$ cat src/rtl/fft_stage_seq.sv
// Control sequencer for one radix-2 delay-feedback FFT stage.
// It drives the delay-line, butterfly, output mux and twiddle index for a stream of 16-lane beats.
module fft_stage_seq #(
   parameter int DLY   = 2,
   parameter int CNT_W = $clog2(DLY) + 1
) (
   input  logic             clk,
   input  logic             rst,
   input  logic             in_valid,
   output logic             in_ready,
   output logic             shift_en,
   output logic             bfly_en,
   output logic             dl_src,
   output logic             out_sel,
   output logic             out_valid,
   output logic [CNT_W-1:0] tw_idx,
   output logic             blk_done,
   output logic             err
);

   localparam logic [CNT_W-1:0] LAST = CNT_W'(DLY - 1);
   localparam logic [CNT_W-1:0] ONE  = CNT_W'(1);

   typedef enum logic [2:0] {
      S_IDLE,
      S_FILL,
      S_BFLY,
      S_SWAP,
      S_DRAIN
   } state_t;

   // r_state/r_cnt describe the beat whose control is on the outputs this cycle
   state_t           r_state;
   state_t           w_state_nxt;
   logic [CNT_W-1:0] r_cnt;
   logic [CNT_W-1:0] w_cnt_nxt;
   logic             w_last;
   logic             r_err;
   logic             w_err_nxt;

   logic             r_shift_en, w_shift_en;
   logic             r_bfly_en, w_bfly_en;
   logic             r_dl_src, w_dl_src;
   logic             r_out_sel, w_out_sel;
   logic             r_out_valid, w_out_valid;
   logic [CNT_W-1:0] r_tw_idx, w_tw_idx;
   logic             r_blk_done, w_blk_done;

   assign w_last = (r_cnt == LAST);

   always_comb begin
      w_state_nxt = r_state;
      w_cnt_nxt   = r_cnt;
      w_err_nxt   = r_err;
      case (r_state)
         S_IDLE: begin
            if (in_valid) begin
               w_state_nxt = S_FILL;
               w_cnt_nxt   = '0;
            end
         end
         S_FILL: begin
            if (!in_valid) begin
               w_err_nxt   = 1'b1;
               w_state_nxt = S_IDLE;
               w_cnt_nxt   = '0;
            end else if (w_last) begin
               w_state_nxt = S_BFLY;
               w_cnt_nxt   = '0;
            end else begin
               w_cnt_nxt = r_cnt + ONE;
            end
         end
         S_BFLY: begin
            // the last butterfly cycle decides between streaming on and draining
            if (w_last) begin
               w_state_nxt = in_valid ? S_SWAP : S_DRAIN;
               w_cnt_nxt   = '0;
            end else if (!in_valid) begin
               w_err_nxt   = 1'b1;
               w_state_nxt = S_IDLE;
               w_cnt_nxt   = '0;
            end else begin
               w_cnt_nxt = r_cnt + ONE;
            end
         end
         S_SWAP: begin
            if (!in_valid) begin
               w_err_nxt   = 1'b1;
               w_state_nxt = S_IDLE;
               w_cnt_nxt   = '0;
            end else if (w_last) begin
               w_state_nxt = S_BFLY;
               w_cnt_nxt   = '0;
            end else begin
               w_cnt_nxt = r_cnt + ONE;
            end
         end
         S_DRAIN: begin
            // beats offered while draining are dropped and flagged
            if (in_valid) begin
               w_err_nxt = 1'b1;
            end
            if (w_last) begin
               w_state_nxt = S_IDLE;
               w_cnt_nxt   = '0;
            end else begin
               w_cnt_nxt = r_cnt + ONE;
            end
         end
         default: begin
            w_state_nxt = S_IDLE;
            w_cnt_nxt   = '0;
         end
      endcase
   end

   always_comb begin
      w_shift_en  = (w_state_nxt != S_IDLE);
      w_bfly_en   = (w_state_nxt == S_BFLY);
      w_dl_src    = (w_state_nxt == S_BFLY);
      w_out_sel   = (w_state_nxt == S_SWAP) || (w_state_nxt == S_DRAIN);
      w_out_valid = (w_state_nxt == S_BFLY) || (w_state_nxt == S_SWAP) ||
                    (w_state_nxt == S_DRAIN);
      w_tw_idx    = (w_state_nxt == S_BFLY) ? w_cnt_nxt : '0;
      w_blk_done  = (w_state_nxt == S_DRAIN) && (w_cnt_nxt == LAST);
   end

   always_ff @(posedge clk) begin
      if (rst) begin
         r_state     <= S_IDLE;
         r_cnt       <= '0;
         r_err       <= 1'b0;
         r_shift_en  <= 1'b0;
         r_bfly_en   <= 1'b0;
         r_dl_src    <= 1'b0;
         r_out_sel   <= 1'b0;
         r_out_valid <= 1'b0;
         r_tw_idx    <= '0;
         r_blk_done  <= 1'b0;
      end else begin
         r_state     <= w_state_nxt;
         r_cnt       <= w_cnt_nxt;
         r_err       <= w_err_nxt;
         r_shift_en  <= w_shift_en;
         r_bfly_en   <= w_bfly_en;
         r_dl_src    <= w_dl_src;
         r_out_sel   <= w_out_sel;
         r_out_valid <= w_out_valid;
         r_tw_idx    <= w_tw_idx;
         r_blk_done  <= w_blk_done;
      end
   end

   assign in_ready  = (r_state != S_DRAIN);
   assign shift_en  = r_shift_en;
   assign bfly_en   = r_bfly_en;
   assign dl_src    = r_dl_src;
   assign out_sel   = r_out_sel;
   assign out_valid = r_out_valid;
   assign tw_idx    = r_tw_idx;
   assign blk_done  = r_blk_done;
   assign err       = r_err;

endmodule
$ cat config.mk
export PLATFORM = ihp-sg13g2
export DESIGN_NAME = fft_stage_seq
export DESIGN_NICKNAME = d
export VERILOG_FILES = /design/src/rtl/fft_stage_seq.sv
export SDC_FILE = /design/constraint.sdc
export NUM_CORES = 1
export LEC_CHECK = 0
export ABC_AREA = 1
export BUFFER_PORTS_ARGS = -buffer_cell sg13g2_buf_4
export CAP_MARGIN = 15
export CORE_AREA = 18 18 81 84
export DETAILED_ROUTE_END_ITERATION = 8
export DIE_AREA = 0 0 99 102
export SLEW_MARGIN = 20
export SYNTH_ARGS = -nofsm -noshare
export SYNTH_HDL_FRONTEND = slang
export SYNTH_SLANG_ARGS = --single-unit
$ cat constraint.sdc
create_clock -name clk -period 1.7 [get_ports clk]
set_input_delay 0.17 -clock clk [delete_from_list [all_inputs] [get_ports clk]]
set_output_delay 0.17 -clock clk [all_outputs]
set_load 0.02 [all_outputs]
==> results of run 1 <==
-- flip-flops by register name, indices dropped and copies added (netlist names) --
signal     cells
r_state        3
r_cnt          2
tw_idx         2
blk_done       1
dl_src         1
err            1
out_sel        1
out_valid      1
shift_en       1
-- layout make-up --
class                           instances  area, µm²  share of cell area, %
Tie cell                               13      94.35                  6.616
Clock inverter                          1      5.443                 0.3817
Multi-Input combinational cell         44      399.2                  27.99
Sequential cell                        13      636.9                  44.66
Clock buffer                            3      27.22                  1.908
Timing Repair Buffer                   12      174.2                  12.21
Inverter                               15      88.91                  6.234
-- power breakdown --
part / switching [W] / internal, W / total [W]
sequential: 0.00000229 / 0.000414 / 0.000417
combinational: 0.0000187 / 0.00000991 / 0.0000286
clock: 0.0000650 / 0.0000374 / 0.000103
-- how the worst max path moves through the flow --
stage	endpoint	slack, ns	cells after the start
after CTS	in_ready	0.80	3
after detailed placement	tw_idx[0]	0.86	7
after floorplan	out_sel	0.92	7
after global routing	shift_en	0.70	8
final	in_ready	0.81	3
after global placement	tw_idx[1]	0.85	7
-- per-stage QoR --
stage          cell area, µm²  worst slack (ns)
4_1_cts                  1426            0.7963
5_1_grt                  1426            0.7016
3_5_place_dp             1393            0.8607
3_3_place_gp             1393            0.8539
6_report                 1426            0.8082
2_1_floorplan            1227            0.9241
-- worst max-delay path, stage by stage, from the launching register on --
cell      delay (ns)
dfrbpq_1        0.23
nor2_2          0.11
nand2_2         0.10
buf_4           0.11
-- synth_stat cells (all sizes together) --
master,n
nand2,19
inv,15
dfrbpq,13
nor2,11
a21oi,4
nand3,4
nor3,4
buf,1
nor2b,1
o21ai,1
tiehi,1
-- routing by layer --
layer,share of wire [%],vias up,global-route usage [%]
Metal1,-,276,-
Metal2,57,182,7.663
Metal4,2.2,0,0
Metal3,40,12,4.088
Metal5,0,-,0
-- logic make-up after synthesis --
| group | Yosys count | synth area share (%) |
|---|---|---|
| DFF | 13 | 55.89 |
| and+or+nand+nor | 39 | 31.05 |
| AOI/OAI and AO/OA | 5 | 3.981 |
| buffers and inverters | 16 | 8.439 |
| other | 1 | 0.6369 |
==> results.json, run 1 <==
{
  "synthTopCellsByArea": "dfrbpq_1 (56%), nand2_1 (7.6%), nand2_2 (6.7%)",
  "drive_gt1_share_pct": 29.70,
  "clockBufferDepth": 2,
  "place_hpwl_um": 1490,
  "grt_pass1_wl_um": 3088,
  "nWellTaps": 0,
  "drc": 0,
  "final_common_cell": "inv_1",
  "cts_hold_buf": 0,
  "track_usage_pct": 2.847,
  "cts_buffers": 3,
  "die_y_um": 102,
  "synth_top_cell_area_share_pct": 55.89,
  "grt_max_degree": 9,
  "synth_top_cell_by_area": "dfrbpq_1",
  "core_um2": 4010,
  "cts_repair_resize_count": 0,
  "htree_levels": 1,
  "syn_inst": 74,
  "ys_ff_latch": 13,
  "r2r_start": "r_cnt[0]",
  "first_pass_iters": 4,
  "drv_fanout": 0,
  "hold_viol": 0,
  "drtAntennaViolNets": 0,
  "worst_setup_path_start_kind": "flop",
  "postCtsSetupBuffers": 0,
  "cap_violations": 0,
  "antenna_found_initial": 0,
  "setup_viol": 0,
  "crit_start": "r_state[0]",
  "clock-root-buffer": "buf_2",
  "peakVddDrop_uv": 1558,
  "layout_common_cells": "inv_1 (14), dfrbpq_1 (13), tiehi (13), nand2_1 (12), buf_4 (12)",
  "clk_pin_slew_ns": 0.09,
  "area_delta_synth_final_pct": 25.16,
  "rr_worst_depth": 8,
  "tns_ns": 0,
  "num_rows": 17,
  "routedWlPerCell_um": 17.37,
  "fin_nets": 105,
  "n_antenna_cell": 0,
  "place_congestion": 0.4562,
  "p_leak_nw": 164.7,
  "reg2reg_to": "shift_en",
  "netlist_area_um2": 1139,
  "fin_crit_ns": 0.8918,
  "gr-total-overflow": 0,
  "wl_metal3_um": 707,
  "yosysWarnings": 1,
  "crit_type": "reg2out",
  "whs_ns": 0.1442,
  "skew_ns": 0.01394,
  "finalCritPeriodShare_pct": 52.46,
  "fill_cells": 279,
  "io_pins": 13,
  "cts_tree": "done",
  "wl_metal2_um": 1008,
  "io_buffer_count": 12,
  "synth-seq-area-share_pct": 55.89,
  "syn_avg_cell_area_um2": 15.40,
  "end_kind": "primary output",
  "dieWidth_um": 99,
  "required_ns": 1.53,
  "vias_per_cell": 4.653,
  "worstMarginPinSlew_ns": 0.1119,
  "min-delay-start": "rst",
  "r2r_slack_ns": 0.83,
  "cp_max_fo": 4,
  "routed_wl_um": 1754,
  "via_count": 470,
  "synth_cell_types": 16,
  "min_to": "err",
  "clock-sinks": 13,
  "dp_cells": 97,
  "whs_path_depth": 2,
  "slew_violations": 0,
  "finish.utilization_pct": 35.57,
  "grt_pass1_vias": 503,
  "relSlewSlack_pct": 95.54,
  "dieArea_um2": 10100,
  "start_util_pct": 28.42,
  "clock_latency_ns": 0.18,
  "rsz0062_at_grt": "no",
  "total_power_w": 0.0005478,
  "timing.fmax_ghz": 1.121,
  "initialDrtViolationCount": 30,
  "arrival_ns": 0.72,
  "fin_cells": 101,
  "hold_class": "in2reg",
  "powerDensity_nw_per_um2": 384.1,
  "wl_metal4_um": 38,
  "status": "completed"
}
Power figures use the tool's default switching activity.
==> run 2: changes to the inputs <==
clock period = 0.8 ns   (was 1.7 ns; I/O delays follow)
==> run 2 against run 1 <==
Net effect: the flow now finishes with violations (negative setup slack); setup slack got worse by 0.84 ns; die area unchanged; register-to-register slack got worse by 0.85 ns; largest power group unchanged; critical path type unchanged; routed wire length grew 12%.
==> results.json, run 2 (synthesis gave the netlist of run 1 again) <==
{
  "status": "finished with violations",
  "violations": "negative setup slack",
  "initialDrtViolationCount": 26,
  "setup_ws_ns": -0.03420,
  "finalCritPeriodShare_pct": 104.3,
  "timing.fmax_ghz": 1.199,
  "largest_reg_flops": 3,
  "postLayoutCellArea_um2": 1559,
  "worstMarginPinSlew_ns": 0.1145,
  "fin_nets": 116,
  "rsz0062_at_grt": "yes",
  "start_util_pct": 28.42,
  "clk_pin_slew_ns": 0.08,
  "track_usage_pct": 3.014,
  "n_antenna_cell": 0,
  "nWellTaps": 0,
  "cts_tree": "done",
  "dieWidth_um": 99,
  "vias_per_cell": 4.473,
  "cts_hold_buf": 0,
  "cts_buffers": 3,
  "required_ns": 0.72,
  "cap_violations": 0,
  "clock_latency_ns": 0.18,
  "drv_fanout": 0,
  "whs_ns": 0.05469,
  "die_y_um": 102,
  "via_count": 501,
  "dpl_cell_area_um2": 1430,
  "hold_class": "in2reg",
  "dieArea_um2": 10100,
  "io_pins": 13,
  "skew_ns": 0.01097,
  "grt_pass1_wl_um": 3254,
  "wl_metal4_um": 16,
  "worst_setup_path_start_kind": "flop",
  "drive_gt1_share_pct": 41.96,
  "drc": 0,
  "area_delta_synth_final_pct": 36.78,
  "clock-sinks": 13,
  "core_um2": 4010,
  "setup_viol": 6,
  "relSlewSlack_pct": 95.43,
  "num_rows": 17,
  "end_kind": "primary output",
  "arrival_ns": 0.75,
  "cp_max_fo": 3,
  "routedWlPerCell_um": 17.54,
  "tns_ns": -0.08337,
  "wl_metal3_um": 739,
  "drtAntennaViolNets": 0,
  "fin_crit_ns": 0.8342,
  "clock-root-buffer": "buf_2",
  "clockBufferDepth": 2,
  "hold_viol": 0,
  "finish.utilization_pct": 38.87,
  "slew_violations": 0,
  "antenna_found_initial": 0,
  "gr-total-overflow": 0,
  "first_pass_iters": 4,
  "p_leak_nw": 157.0,
  "place_hpwl_um": 1500,
  "peakVddDrop_uv": 2901,
  "grt_pass1_vias": 546,
  "wl_metal2_um": 1209,
  "layout_common_cells": "tiehi (13), buf_4 (13), nand2_2 (12), inv_1 (10), buf_1 (10)",
  "place_congestion": 0.4568,
  "powerDensity_nw_per_um2": 755.4,
  "routed_wl_um": 1965,
  "grt_max_degree": 9,
  "crit_type": "reg2out",
  "largest_register": "r_state",
  "htree_levels": 1,
  "io_buffer_count": 12
}
[run 2: cell types whose count changed in the layout (fill, tap and decap cells not counted), moves of 4 or more]
cell / change
nand2_1: -5
inv_2: +4
dfrbpq_1: -5
nand2_2: +5
dfrbpq_2: +5
buf_1: +10
inv_1: -4
[run 2: repair_timing]
action / 4_1_cts / 5_1_grt
setup buffers: 2 / 4
gates cloned: 0 / 0
endpoints found under the setup margin: 11 / 12
gates resized for setup: 9 / 7
pin swaps: 1 / 9
[run 2: final timing paths]
check / start / end / slack (ns) / depth (start not counted)
max: r_state[0] / in_ready / -0.03 / 4
min: rst / r_cnt[1] / 0.05 / 2
max reg2reg: r_cnt[1] / out_sel / -0.02 / 6
min reg2reg: err / err / 0.33 / 2
[run 2: area by class of cell]
type,count,area (µm²)
repair buffers,23,261.3
flip-flops and latches,13,645.9
multi-input cells,44,428.2
clock buffers,3,27.22
inverters,15,96.16
clock inverters,1,5.443
fillers,276,2451
tie cells,13,94.35
[run 2: metrics by stage]
step	std cells	total power (W)	setup WS (ns)
after floorplan	86	0.0009410	0.02410
after global placement	102	0.0009657	0.0002578
after detailed placement	102	0.0009675	-0.02451
after CTS	108	0.001191	-0.04960
after global routing	112	0.001230	-0.1027
final	112	0.001177	-0.03420
[run 2: worst max-delay path: stages (launching register included)]
cell	delay (ns)
dfrbpq_2	0.22
nor2_2	0.09
nand2_2	0.10
buf_1	0.08
buf_4	0.08
[run 2: per-layer routing]
metal	track usage, %	part of all wire [%]
Metal5	0	0
Metal3	4.348	38
Metal2	8.087	62
Metal4	0	0.81
[run 2: power by group]
group	total (W)	internal (W)	switching [W]
Clock	0.000218	0.0000794	0.000139
Sequential	0.000889	0.000884	0.00000500
Combinational	0.0000705	0.0000260	0.0000445
Total	0.00118	0.000989	0.000188
==> run 3: changes to the inputs <==
==> constraint.sdc (replaced) <==
create_clock -name clk -period 0.8 [get_ports clk]
set_input_delay 0.12 -clock clk [delete_from_list [all_inputs] [get_ports clk]]
set_output_delay 0.12 -clock clk [all_outputs]
set_load 0.02 [all_outputs]
==> run 3 against run 2 <==
Net effect: the flow still finishes with violations (negative setup slack); count of clock-buffer cells in the layout unchanged; clock skew up 0.0013 ns; clock power about the same; non-clock buffer count up 1; flip-flop and latch count unchanged; hold slack better by 0.041 ns; critical endpoint is now tw_idx[1]; largest power group unchanged; highest routed layer unchanged.
==> results.json, run 3 (synthesis gave the netlist of run 1 again) <==
{
  "final_common_cell": "tiehi",
  "place_congestion": 0.4568,
  "timing.fmax_ghz": 1.177,
  "required_ns": 0.86,
  "cp_num_buf_inv": 2,
  "clockBufferDepth": 2,
  "io_buffer_count": 12,
  "drc": 0,
  "dieArea_um2": 10100,
  "setup_ws_ns": -0.04946,
  "largest_register": "r_state",
  "hold_viol": 0,
  "end_kind": "flop",
  "drv_fanout": 0,
  "grt_max_degree": 9,
  "layout_common_cells": "tiehi (13), nand2_2 (12), buf_4 (11), inv_1 (10), buf_1 (9)",
  "vias_per_cell": 4.407,
  "core_um2": 4010,
  "tns_ns": -0.3071,
  "powerDensity_nw_per_um2": 736.6,
  "nWellTaps": 0,
  "clk_pin_slew_ns": 0.08,
  "clock-root-buffer": "buf_2",
  "clock_latency_ns": 0.18,
  "critical_path.slowest_cell": "dfrbpq_2",
  "antenna_found_initial": 0,
  "slew_violations": 0,
  "cts_buffers": 3,
  "status": "finished with violations",
  "via_count": 498,
  "clock-sinks": 13,
  "cts_tree": "done",
  "num_rows": 17,
  "drive_gt1_share_pct": 46.90,
  "crit_type": "reg2reg",
  "fin_nets": 117,
  "grt_pass1_wl_um": 3290,
  "dieWidth_um": 99,
  "fill_cells": 263,
  "first_pass_iters": 4,
  "grt_pass1_vias": 551,
  "routedWlPerCell_um": 17.25,
  "start_util_pct": 28.42,
  "cp_max_fo": 3,
  "skew_ns": 0.01225,
  "crit_family": "simple AND/OR/NAND/NOR gates",
  "violations": "negative setup slack",
  "dp_slack_ns": -0.02451,
  "worst_setup_path_start_kind": "flop",
  "whs_ns": 0.09586,
  "hold_class": "in2reg",
  "n_antenna_cell": 0,
  "die_y_um": 102,
  "max_stage_delay_ns": 0.22,
  "area_delta_synth_final_pct": 40.76,
  "worstMarginPinSlew_ns": 0.1147,
  "place_hpwl_um": 1500,
  "cap_violations": 0,
  "critPathMostFrequentCell": "nand2_2",
  "largest_reg_flops": 3,
  "setup_viol": 10,
  "htree_levels": 1,
  "peakVddDrop_uv": 3436,
  "path_cells": "nor2_2 > nand2_2 > buf_1 > inv_2 > nand2_2 > nand3_1 > nand2_2 > nor2_1",
  "track_usage_pct": 3.045,
  "routed_wl_um": 1949,
  "cts_hold_buf": 0,
  "initialDrtViolationCount": 53,
  "rsz0062_at_grt": "yes",
  "drtAntennaViolNets": 0,
  "fin_crit_ns": 0.8495,
  "arrival_ns": 0.91,
  "gr-total-overflow": 0,
  "relSlewSlack_pct": 95.43,
  "io_pins": 13,
  "p_leak_nw": 157.5,
  "finalCritPeriodShare_pct": 106.2
}
[run 3: cell count changes in the layout (fill, tap and decap cells not counted)]
cell	delta
nor2_2	+2
nor3_1	+1
buf_2	+2
a21oi_1	-3
buf_4	-2
nor2_1	-2
a21oi_2	+3
buf_1	-1
nor3_2	-1
buf_8	+2
[run 3: layer usage]
| metal | track usage (%) | wire length [µm] |
|---|---|---|
| Metal3 | 4.422 | 730 |
| Metal4 | 0 | 28 |
| Metal2 | 8.134 | 1190 |
| Metal5 | 0 | 0 |
[run 3: power by group]
part	internal [W]	total [W]	switching [W]
sequential	0.000883	0.000888	0.00000489
combinational	0.0000265	0.0000727	0.0000462
clock	0.0000795	0.000221	0.000141
total	0.000989	0.00118	0.000192
[run 3: area by class of cell]
| type | count | area [µm²] | share of cell area [%] |
|---|---|---|---|
| repair buffers | 24 | 290.3 | 18.10 |
| clock inverters | 1 | 5.443 | 0.3394 |
| clock buffers | 3 | 27.22 | 1.697 |
| multi-input cells | 44 | 444.5 | 27.71 |
| flip-flops and latches | 13 | 645.9 | 40.27 |
| inverters | 15 | 96.16 | 5.995 |
| tie cells | 13 | 94.35 | 5.882 |
[run 3: path summary, 6_finish.rpt]
path,startpoint,end,slack [ns],cells after the start
max reg2reg,r_state[0],tw_idx[1],-0.05,8
min,rst,err,0.1,2
max,r_state[0],tw_idx[1],-0.05,8
min reg2reg,err,err,0.32,2
[run 3: timing repair]
action | 4_1_cts | 5_1_grt
pin swaps | 3 | 2
setup buffers | 5 | 2
endpoints found under the setup margin | 11 | 13
cloned | 0 | 0
resized for setup | 8 | 16
[run 3: per-stage QoR]
step | power, W | instances | cell area [µm²] | utilization, %
floorplan | 0.0009410 | 86 | 1227 | -
global placement | 0.0009657 | 102 | 1430 | 35.66
detailed placement | 0.0009675 | 102 | 1430 | 35.66
CTS | 0.001192 | 111 | 1524 | 38.01
global route | 0.001231 | 113 | 1604 | 40.00
finish | 0.001181 | 113 | 1604 | 40.00
[run 3: worst register-to-register path: stages, from the launching register on]
cell and delay, ns:
dfrbpq_2 0.22, nor2_2 0.09, nand2_2 0.07, buf_1 0.08, inv_2 0.04, nand2_2 0.05, nand3_1 0.06, nand2_2 0.06
nor2_1 0.05
